[config.mk]
export PLATFORM = asap7
export DESIGN_NAME = pipeline_hazard_ctrl
export DESIGN_NICKNAME = d
export VERILOG_FILES = /design/src/rtl/pipeline_hazard_ctrl.sv
export SDC_FILE = /design/constraint.sdc
export NUM_CORES = 1
export LEC_CHECK = 0
export ABC_AREA = 1
export BUFFER_PORTS_ARGS = -buffer_cell BUFx2_ASAP7_75t_R
export CAP_MARGIN = 20
export CORE_ASPECT_RATIO = 1.1
export CORE_MARGIN = 1.2
export CORE_UTILIZATION = 50
export CORNER = WC
export DETAILED_ROUTE_END_ITERATION = 6
export GPL_ROUTABILITY_DRIVEN = 1
export PLACE_DENSITY = 0.73
export SYNTH_ARGS = -nofsm -noshare
export SYNTH_HDL_FRONTEND = slang
export SYNTH_SLANG_ARGS = --single-unit
export TNS_END_PERCENT = 1
[constraint.sdc]
# times in ps, capacitances in fF
create_clock -name clk -period 1020 [get_ports clk]
set_clock_uncertainty 20 [all_clocks]
set_input_delay 153 -clock clk [delete_from_list [all_inputs] [get_ports clk]]
set_output_delay 153 -clock clk [all_outputs]
set_load 1 [all_outputs]
[src/rtl/pipeline_hazard_ctrl.sv]
// pipeline_hazard_ctrl: forwarding selects, load-use stall, branch/jump flush,
// syscall pause/halt sequencing and saturating performance counters.
module pipeline_hazard_ctrl #(
    parameter int          CNT_W   = 32,
    parameter logic [31:0] HALT_V0 = 32'd10
) (
    input  logic             clk,
    input  logic             rst_n,
    input  logic [4:0]       id_ra,
    input  logic [4:0]       id_rb,
    input  logic             id_use_ra,
    input  logic             id_use_rb,
    input  logic             id_syscall,
    input  logic [31:0]      syscall_v0,
    input  logic [4:0]       ex_rw,
    input  logic             ex_regwrite,
    input  logic             ex_memread,
    input  logic [4:0]       mem_rw,
    input  logic             mem_regwrite,
    input  logic             ex_branch_taken,
    input  logic             ex_jump,
    input  logic             go,
    output logic [1:0]       fwd_a,
    output logic [1:0]       fwd_b,
    output logic             pc_en,
    output logic             ifid_en,
    output logic             ifid_flush,
    output logic             idex_flush,
    output logic             paused,
    output logic             halted,
    output logic [CNT_W-1:0] cycle_cnt,
    output logic [CNT_W-1:0] jump_cnt,
    output logic [CNT_W-1:0] branch_cnt,
    output logic [CNT_W-1:0] stall_cnt
);
    typedef enum logic [1:0] {RUN, PAUSE, HALT} state_t;
    state_t state_q, state_d;
    logic ex_ok, mem_ok, lu, redir, run, sys_go;
    logic [CNT_W-1:0] cycle_q, jump_q, branch_q, stall_q;

    // loads are excluded from EX forwarding: their data is not ready until MEM
    assign ex_ok  = ex_regwrite & |ex_rw & ~ex_memread;
    assign mem_ok = mem_regwrite & |mem_rw;
    assign lu     = ex_memread & ex_regwrite & |ex_rw &
                    ((id_use_ra & ex_rw == id_ra) | (id_use_rb & ex_rw == id_rb));
    assign redir  = ex_branch_taken | ex_jump;
    assign run    = state_q == RUN;
    assign sys_go = run & id_syscall & ~lu & ~redir;

    assign fwd_a = !rst_n ? 2'b00 : (id_use_ra & ex_ok & ex_rw == id_ra) ? 2'b01 :
                   (id_use_ra & mem_ok & mem_rw == id_ra) ? 2'b10 : 2'b00;
    assign fwd_b = !rst_n ? 2'b00 : (id_use_rb & ex_ok & ex_rw == id_rb) ? 2'b01 :
                   (id_use_rb & mem_ok & mem_rw == id_rb) ? 2'b10 : 2'b00;

    assign paused = rst_n & state_q == PAUSE;
    assign halted = rst_n & state_q == HALT;

    always_comb begin
        state_d    = run ? (sys_go ? (syscall_v0 == HALT_V0 ? HALT : PAUSE) : RUN) :
                     state_q == PAUSE ? (go ? RUN : PAUSE) : HALT;
        pc_en      = rst_n & run & (redir | ~lu);
        ifid_en    = pc_en;
        ifid_flush = !rst_n | (run & redir);
        idex_flush = !rst_n | ~run | redir | lu;
    end

    always_ff @(posedge clk) begin
        if (!rst_n) state_q <= RUN;
        else        state_q <= state_d;
    end

    function automatic logic [CNT_W-1:0] sat_inc(input logic [CNT_W-1:0] v, input logic inc);
        return (inc & ~&v) ? v + CNT_W'(1) : v;
    endfunction

    always_ff @(posedge clk) begin
        if (!rst_n) begin
            cycle_q  <= '0;
            jump_q   <= '0;
            branch_q <= '0;
            stall_q  <= '0;
        end else begin
            cycle_q  <= sat_inc(cycle_q, run);
            jump_q   <= sat_inc(jump_q, run & ex_jump);
            branch_q <= sat_inc(branch_q, run & ex_branch_taken);
            stall_q  <= sat_inc(stall_q, run & lu & ~redir);
        end
    end

    assign cycle_cnt  = cycle_q;
    assign jump_cnt   = jump_q;
    assign branch_cnt = branch_q;
    assign stall_cnt  = stall_q;
endmodule

==> impl_metrics.json, run 1 <==
{
  "drt_wl_total_mm": 2.841,
  "dieArea_sq_um": 364.2,
  "start_util_pct": 50.89,
  "reg2regPathDepth": 11,
  "yosysSeqAreaShare_pct": 27.25,
  "ys.flop_type": "DFFHQNx1",
  "path_clk_slew_ps": 22,
  "dr_wl_m3_mm": 1.367,
  "slew_headroom_pct": 17.45,
  "antenna_left": 0,
  "avgSynthCellArea_sq_um": 0.1186,
  "p_sw_share_pct": 23.11,
  "ctsResizeCount": 0,
  "r2r_slack_ps": 352,
  "syn_inst": 1173,
  "seqPwrFrac_pct": 43.8,
  "fmax_ghz": 1.496,
  "drc": 0,
  "endpoint_kind": "flip-flop",
  "regArea_sq_um": 37.91,
  "slew_viol_final": 0,
  "yosysTopAreaCellShare_pct": 27.25,
  "syn-cell-area_sq_um": 139.1,
  "drive_above_1_share_pct": 30.03,
  "clockBufferDepth": 2,
  "wl_m4_microns": 292,
  "finalCriticalPeriod_ps": 668.4,
  "max_cap_violations": 0,
  "slowest_delay_ps": 116,
  "nets": 1423,
  "hp-class": "primary input to flip-flop",
  "grt_max_degree": 64,
  "grt_first_pass_wirelength_mm": 4.569,
  "status": "completed",
  "synthTopCellsByArea": "DFFHQNx1 (27%), AOI21x1 (11%), NOR2x1 (9.1%)",
  "diodes": 0,
  "viasPerCell": 6.723,
  "cp-start-kind": "flip-flop",
  "critical-path-top-delay-family": "simple AND/OR/NAND/NOR gates",
  "p_int_mw": 0.2127,
  "path_cells": "NOR2x2, NAND2x2, OR2x2, NOR2x2, INVx4, NOR3x2, AOI21x1, BUFx3, INVx3, NAND2x1, AOI21x1",
  "first_pass_iters": 4,
  "p_leak_nw": 2022,
  "dp_hpwl_mm": 2.199,
  "layout_commonest_cell": "BUFx2",
  "syn_nets": 1236,
  "fin_util_pct": 58.35,
  "whs_path_depth": 3,
  "clockRootBuffer": "BUFx4",
  "pwr-share-comb_pct": 10.7,
  "drt_iter0_markers": 129,
  "worst_pin_slew_ps": 264.2,
  "timing.critical_path.buf_inv": 3,
  "gp_congestion": 0.5468,
  "num_rows": 64,
  "overflow": 0,
  "post-route-period-util_pct": 65.53,
  "grtUsageTotal_pct": 9.548,
  "cts_hold_buf": 0,
  "avgRoutedWirePerCell_microns": 1.894,
  "io_pins": 201,
  "first_global_vias": 9719,
  "rr_endpoint": "branch_cnt[24]$_SDFFE_PN0P_",
  "final_cell_mix": "BUFx2 (213), INVx1 (166), NOR2x1 (144)",
  "wl_m2_mm": 1.092,
  "core-area_sq_um": 273.4,
  "vdd_drop_max_mv": 1.033,
  "die_height_microns": 19.90,
  "fillers": 1505,
  "cp_max_fo": 19,
  "clk_latency_ps": 126,
  "ys_ff_latch": 130,
  "h-tree-depth": 4,
  "vias": 10080,
  "clkPwrFrac_pct": 45.5,
  "yosysWarnings": 1,
  "grt_setup_unrepaired": "false",
  "multi_input_area_sq_um": 88.78,
  "async_flop_share_pct": 0,
  "area_delta_synth_final_pct": 14.66,
  "worstSetupPathType": "flip-flop to flip-flop",
  "portBuffers": 200,
  "cts_setup_buffers": 0,
  "crit_slowest_cell": "AOI21x1",
  "reg2reg_from": "branch_cnt[0]$_SDFFE_PN0P_",
  "synth_area_leader_cell": "DFFHQNx1",
  "fin_tns_setup_ps": 0,
  "cts_made_buffers": 17,
  "die_w_microns": 18.31,
  "cts_sinks": 130,
  "switching_power_mw": 0.06452,
  "arrival_ps": 755,
  "final_hold_viol_count": 0,
  "whs_endpoint": "state_q[0]$_SDFF_PN0_",
  "setup_violations": 0,
  "hp-start": "go",
  "synth_cell_type_count": 35,
  "cts_tree": "done",
  "power_density_nw_per_um2": 1750,
  "cp.required_ps": 1107
}
## metal layers
| metal | GRT usage, % | up-vias |
|---|---|---|
| M1 | - | 4127 |
| M5 | 2.182 | 2 |
| M2 | 20.19 | 5401 |
| M7 | 0 | - |
| M3 | 19.65 | 450 |
| M6 | 0 | 0 |
| M4 | 4.337 | 104 |
## Yosys cell counts, drive strengths merged, types with 24 or more instances
cell type / n
AND2: 41
AND3: 68
AO21: 25
AOI21: 127
BUF: 42
DFFHQN: 130
INV: 185
NAND2: 130
NAND3: 24
NOR2: 155
OAI21: 98
XOR2: 55
## power by group through the flow
stage          Sequential, mW  Clock, mW  Combinational, mW
3_3_place_gp            0.126          0             0.0299
3_5_place_dp            0.126          0             0.0301
5_1_grt                 0.122      0.133             0.0314
2_1_floorplan           0.126          0             0.0229
4_1_cts                 0.122      0.128             0.0301
6_report                0.122      0.127             0.0298
## final cells by class
cell class	instances	share of cell area (%)
multi-input cells	816	55.65
flip-flops and latches	130	23.76
repair buffers	210	9.651
inverters	185	5.292
clock buffers	30	3.263
well taps	128	2.340
clock inverters	1	0.04570
## how the worst max path moves through the flow
stage | from | end | slack, ps | cells after the start
2_1_floorplan | id_ra[0] | pc_en | 462 | 8
3_3_place_gp | jump_cnt[6]$_SDFFE_PN0P_ | jump_cnt[21]$_SDFFE_PN0P_ | 366 | 10
3_5_place_dp | jump_cnt[0]$_SDFFE_PN0P_ | jump_cnt[16]$_SDFFE_PN0P_ | 357 | 10
4_1_cts | jump_cnt[0]$_SDFFE_PN0P_ | jump_cnt[16]$_SDFFE_PN0P_ | 350 | 10
5_1_grt | branch_cnt[0]$_SDFFE_PN0P_ | branch_cnt[24]$_SDFFE_PN0P_ | 322 | 11
6_report | branch_cnt[0]$_SDFFE_PN0P_ | branch_cnt[24]$_SDFFE_PN0P_ | 352 | 11
## stage by stage
stage          cells  total power [mW]  instance area [sq um]  setup slack [ps]  hold slack, ps
4_1_cts         1500            0.2810                  159.5             350.5           39.98
2_1_floorplan   1173            0.1490                  139.1             462.2           56.35
6_report        1500            0.2792                  159.5             351.6           46.09
3_3_place_gp    1469            0.1561                  154.3             366.5           59.03
5_1_grt         1500            0.2866                  159.5             322.2           37.89
3_5_place_dp    1469            0.1564                  154.3             357.1           59.67
## cell families after synthesis
kind of cell	synth area share, %
xor+xnor	7.723
simple gates	33.22
compound gates	22.86
flops	27.25
buf+inv	8.949
## registers in the layout (all words and copies together) (netlist names)
signal,cells
branch_cnt,32
cycle_cnt,32
jump_cnt,32
state_q,2
stall_cnt,32
## tightest hold or removal path, cell delays in order
cell    delay (ps)
BUFx2           19
INVx1            8
AO22x1          30
Note: power is estimated with default switching activity, not from simulation.
==> run 2, diff against run 1 <==
==> constraint.sdc (replaced) <==
# times in ps, capacitances in fF
create_clock -name clk -period 665 [get_ports clk]
set_clock_uncertainty 20 [all_clocks]
set_input_delay 99.75 -clock clk [delete_from_list [all_inputs] [get_ports clk]]
set_output_delay 99.75 -clock clk [all_outputs]
set_load 1 [all_outputs]
==> run 2 against run 1 <==
Compared with the run above: first-iteration DRC count rose by 12%; clock power increased by 59%; combinational power is 53% higher; flip-flop and latch count did not move; largest power group unchanged.
==> impl_metrics.json, run 2 (same netlist as run 1, synthesis figures left out) <==
{
  "placed_cell_area_sq_um": 155.0,
  "drc": 0,
  "whs_path_depth": 4,
  "overflow": 0,
  "fin_cells": 1507,
  "worst_pin_slew_ps": 221.0,
  "finalCriticalPeriod_ps": 563.1,
  "path_clk_slew_ps": 23,
  "power_mw": 0.4346,
  "power_density_nw_per_um2": 2708,
  "first_pass_iters": 2,
  "post-route-period-util_pct": 84.68,
  "reg2regPathDepth": 11,
  "grtUsagem3_pct": 19.03,
  "gp_congestion": 0.5503,
  "dp_hpwl_mm": 2.232,
  "r2r_slack_ps": 102,
  "slowest_delay_ps": 103,
  "cts_tree": "done",
  "critical-path-top-delay-family": "simple AND/OR/NAND/NOR gates",
  "worstSetupPathType": "flip-flop to flip-flop",
  "viasPerCell": 6.711,
  "die_w_microns": 18.31,
  "avgRoutedWirePerCell_microns": 1.899,
  "grtUsageTotal_pct": 9.632,
  "cp_num_cells": 11,
  "antenna_left": 0,
  "p_leak_nw": 2048,
  "drt_iter0_markers": 144,
  "regArea_sq_um": 37.91,
  "area_delta_synth_final_pct": 15.35,
  "setup_violations": 0,
  "cts_made_buffers": 17,
  "nets": 1431,
  "vias": 10110,
  "slew_viol_final": 0,
  "h-tree-depth": 4,
  "layout_commonest_cell": "BUFx2",
  "clockBufferDepth": 2,
  "fin_tns_setup_ps": 0,
  "cts_setup_buffers": 0,
  "cp-start-kind": "flip-flop",
  "setup_ws_ps": 101.9,
  "endpoint_kind": "flip-flop",
  "grt_setup_unrepaired": "false",
  "final_hold_viol_count": 0,
  "cts_sinks": 130,
  "dieArea_sq_um": 364.2,
  "cp_max_fo": 21,
  "drive_above_1_share_pct": 30.38,
  "status": "completed",
  "core-area_sq_um": 273.4,
  "place_ws_ps": 104.7,
  "fin_util_pct": 58.70,
  "clk_latency_ps": 124,
  "fmax_ghz": 1.776,
  "finalInstanceArea_sq_um": 160.5,
  "final_cell_mix": "BUFx2 (214), INVx1 (166), NOR2x1 (144)",
  "grt_first_pass_wirelength_mm": 4.648,
  "diodes": 0,
  "cp.required_ps": 740,
  "grt_max_degree": 40,
  "portBuffers": 200,
  "dp_cells": 1476,
  "m2_usage_pct": 21.33,
  "slew_headroom_pct": 30.92,
  "max_cap_violations": 0,
  "multi_input_area_sq_um": 88.78,
  "fillers": 1515,
  "num_rows": 64,
  "io_pins": 201,
  "clockRootBuffer": "BUFx4",
  "grt.m4_usage_pct": 4.137,
  "hp-class": "primary input to flip-flop",
  "first_global_vias": 9685,
  "start_util_pct": 50.89,
  "busiest_layer": "M2",
  "holdWs_ps": 17.48,
  "vdd_drop_max_mv": 1.577,
  "timing.critical_path.buf_inv": 2,
  "path_cells": "NOR2x1, AND2x2, NAND2x1, INVx2, NAND3x2, NOR2x1, AND2x2, NOR2x2, BUFx6f, NAND2x1, AOI21x1",
  "drt_wl_total_mm": 2.862,
  "arrival_ps": 638,
  "crit_slowest_cell": "DFFHQNx1",
  "die_height_microns": 19.90
}
run 2: cell count changes in the layout (fill, tap and decap cells not counted):
cell,previous run,this run
BUFx3,1,4
BUFx10,19,21
BUFx6f,0,2
BUFx2,213,214
INVx3,2,1
run 2: repair_timing:
item | CTS | global route
endpoints found under the setup margin | 0 | 0
endpoints found under the hold margin | 1 | 0
gates resized for setup | 0 | 0
hold buffers | 1 | 0
run 2: report_power, final:
part	switching, mW	total [mW]	internal, mW	leakage [nW]
Sequential	0.00199	0.187	0.185	330
Clock	0.0715	0.202	0.130	110
Combinational	0.0255	0.0455	0.0184	1610
run 2: final timing paths:
path                         startpoint                          to
max          stall_cnt[12]$_SDFFE_PN0P_  stall_cnt[20]$_SDFFE_PN0P_
min                                  go       state_q[0]$_SDFF_PN0_
max reg2reg  stall_cnt[12]$_SDFFE_PN0P_  stall_cnt[20]$_SDFFE_PN0P_
min reg2reg   jump_cnt[31]$_SDFFE_PN0P_   jump_cnt[31]$_SDFFE_PN0P_
run 2: cell type report:
type | count | area share (%)
Multi-Input combinational cell | 816 | 55.31
Sequential cell | 130 | 23.62
Clock buffer | 30 | 3.407
Tap cell | 128 | 2.326
Inverter | 185 | 5.260
Timing Repair Buffer | 218 | 10.07
run 2: tightest hold or removal path, stage by stage:
cell	delay, ps
BUFx2	20
BUFx2	23
INVx1	8
AO22x1	30
run 2: per-layer routing:
metal	part of all wire [%]	routed length [microns]	up-vias
M4	9.7	279	104
M6	0	0	0
M1	-	-	4141
M3	47	1337	478
M2	40	1150	5391
M5	3.3	94	0
M7	0	0	-
==> run 3, diff against run 2 <==
--- a/config.mk
+++ b/config.mk
@@ -14,7 +14,7 @@
 export CORNER = WC
 export DETAILED_ROUTE_END_ITERATION = 6
 export GPL_ROUTABILITY_DRIVEN = 1
-export PLACE_DENSITY = 0.73
+export PLACE_DENSITY = 0.76
 export SYNTH_ARGS = -nofsm -noshare
 export SYNTH_HDL_FRONTEND = slang
 export SYNTH_SLANG_ARGS = --single-unit
==> constraint.sdc (replaced) <==
# times in ps, capacitances in fF
create_clock -name clk -period 460 [get_ports clk]
set_clock_uncertainty 20 [all_clocks]
set_input_delay 69 -clock clk [delete_from_list [all_inputs] [get_ports clk]]
set_output_delay 69 -clock clk [all_outputs]
set_load 1 [all_outputs]
==> run 3 against run 2 <==
Compared with the run above: the flow now finishes with violations (negative setup slack); sequential share of layout area decreased by 1.6 points; non-clock buffer count increased by 145; clock power increased by 37%; cell count increased by 9.6%; critical path type unchanged; critical endpoint is now stall_cnt[7]$_SDFFE_PN0P_; largest power group unchanged.
==> impl_metrics.json, run 3 (same netlist as run 1, synthesis figures left out) <==
{
  "status": "complete, but fails checks",
  "violations": "negative setup slack",
  "grt_setup_unrepaired": "true",
  "p_sw_share_pct": 23.37,
  "drc": 0,
  "antenna_left": 0,
  "fin_cells": 1651,
  "cp-start-kind": "flip-flop",
  "p_leak_nw": 2359,
  "first_pass_iters": 3,
  "die_height_microns": 19.90,
  "avgRoutedWirePerCell_microns": 1.822,
  "holdWs_ps": 12.30,
  "start_util_pct": 50.89,
  "place_ws_ps": -2.406,
  "path_cells": "NOR2x1, NAND2x1, NOR3x2, NAND3x2, NOR2x1, AND2x4, NOR2x2, BUFx6f, NAND2x1, AOI21x1",
  "area_delta_synth_final_pct": 23.95,
  "gp_congestion": 0.5652,
  "wl_m2_mm": 1.155,
  "dr_wl_m3_mm": 1.459,
  "r2r_slack_ps": -7,
  "viasPerCell": 6.589,
  "post-route-period-util_pct": 101.5,
  "fmax_ghz": 2.142,
  "crit_slowest_cell": "DFFHQNx1",
  "clkPwrFrac_pct": 44.7,
  "portBuffers": 200,
  "final_hold_viol_count": 0,
  "cts_tree": "done",
  "vdd_drop_max_mv": 1.741,
  "regArea_sq_um": 37.91,
  "dieArea_sq_um": 364.2,
  "worstSetupPathType": "flip-flop to flip-flop",
  "grt_first_pass_wirelength_mm": 4.841,
  "finalCriticalPeriod_ps": 466.8,
  "overflow": 0,
  "die_w_microns": 18.31,
  "dp_cells": 1602,
  "grtUsageTotal_pct": 10.03,
  "slew_viol_final": 0,
  "vias": 10880,
  "power_density_nw_per_um2": 3584,
  "layout_commonest_cell": "BUFx2",
  "cts_sinks": 130,
  "dp_hpwl_mm": 2.403,
  "slew_headroom_pct": 45.20,
  "placed_cell_area_sq_um": 164.9,
  "final_cell_mix": "BUFx2 (337), INVx1 (166), NOR2x1 (142)",
  "slowest_delay_ps": 86,
  "drt_iter0_markers": 107,
  "p_int_mw": 0.4713,
  "clk_latency_ps": 125,
  "clockBufferDepth": 2,
  "first_global_vias": 10330,
  "wl_m4_microns": 295,
  "finalInstanceArea_sq_um": 172.5,
  "grt_max_degree": 33,
  "hp-start": "rst_n",
  "max_cap_violations": 0,
  "cts_made_buffers": 17,
  "h-tree-depth": 4,
  "switching_power_mw": 0.1444,
  "startpoint": "stall_cnt[6]$_SDFFE_PN0P_",
  "fillers": 1454,
  "core-area_sq_um": 273.4,
  "worst_pin_slew_ps": 175.4,
  "num_rows": 64,
  "cp_max_fo": 8,
  "power_mw": 0.6181,
  "hp-class": "primary input to flip-flop",
  "diodes": 0,
  "seqPwrFrac_pct": 43.7,
  "setup_ws_ps": -6.777,
  "clockRootBuffer": "BUFx4",
  "io_pins": 201,
  "arrival_ps": 542,
  "cp.required_ps": 535,
  "pwr-share-comb_pct": 11.6,
  "path_clk_slew_ps": 23,
  "reg2reg_from": "stall_cnt[6]$_SDFFE_PN0P_",
  "nets": 1576,
  "drt_wl_total_mm": 3.008,
  "drive_above_1_share_pct": 37.29,
  "endpoint_kind": "flip-flop",
  "multi_input_area_sq_um": 89.23,
  "setup_violations": 18
}
[run 3: worst paths after layout]
kind | end | depth (start not counted)
hold reg to reg | jump_cnt[31]$_SDFFE_PN0P_ | 1
setup / recovery | stall_cnt[7]$_SDFFE_PN0P_ | 10
setup reg to reg | stall_cnt[7]$_SDFFE_PN0P_ | 10
hold / removal | jump_cnt[2]$_SDFFE_PN0P_ | 4
[run 3: power by group through the flow]
stage               logic, mW  clock network, mW  registers (mW)
finish                 0.0714              0.277           0.270
global route           0.0750              0.288           0.270
CTS                    0.0713              0.279           0.270
detailed placement     0.0700                  0           0.279
global placement       0.0694                  0           0.279
floorplan              0.0492                  0           0.279
[run 3: routing by layer]
layer / part of all wire [%] / global-route usage, %
M5: 3.2 / 2.529
M3: 49 / 20.61
M6: 0 / 0
M7: 0 / 0
M2: 38 / 21.71
M4: 9.8 / 3.779
[run 3: through the flow]
| stage | utilization, % | TNS (ps) |
|---|---|---|
| floorplan | - | -1718 |
| finish | 63.08 | -62.91 |
| global placement | 60.30 | 0 |
| global route | 63.08 | -985.0 |
| CTS | 62.48 | -98.28 |
| detailed placement | 60.30 | -9.027 |
[run 3: final cells by class]
type / instances / share of cell area [%]
tap: 128 / 2.164
clock inverter: 1 / 0.04227
sequential: 130 / 21.98
clock buffer: 28 / 2.925
timing repair buffer: 363 / 16.26
multi-input combinational: 816 / 51.74
inverter: 185 / 4.895
[run 3: critical path, delay by kind of cell (launching register included)]
kind / cells / cell delay, ps
flip-flops: 1 / 86
buffers and inverters: 1 / 47
AND/OR/NAND/NOR: 8 / 263
AO/OA/AOI/OAI: 1 / 18
[run 3: what timing repair did]
action	4_1_cts	5_1_grt
pin swaps	4	18
hold endpoints to repair	5	0
gates resized for setup	7	18
hold buffers	4	0
setup buffers	5	10
setup endpoints to repair	52	87
cloned	0	2
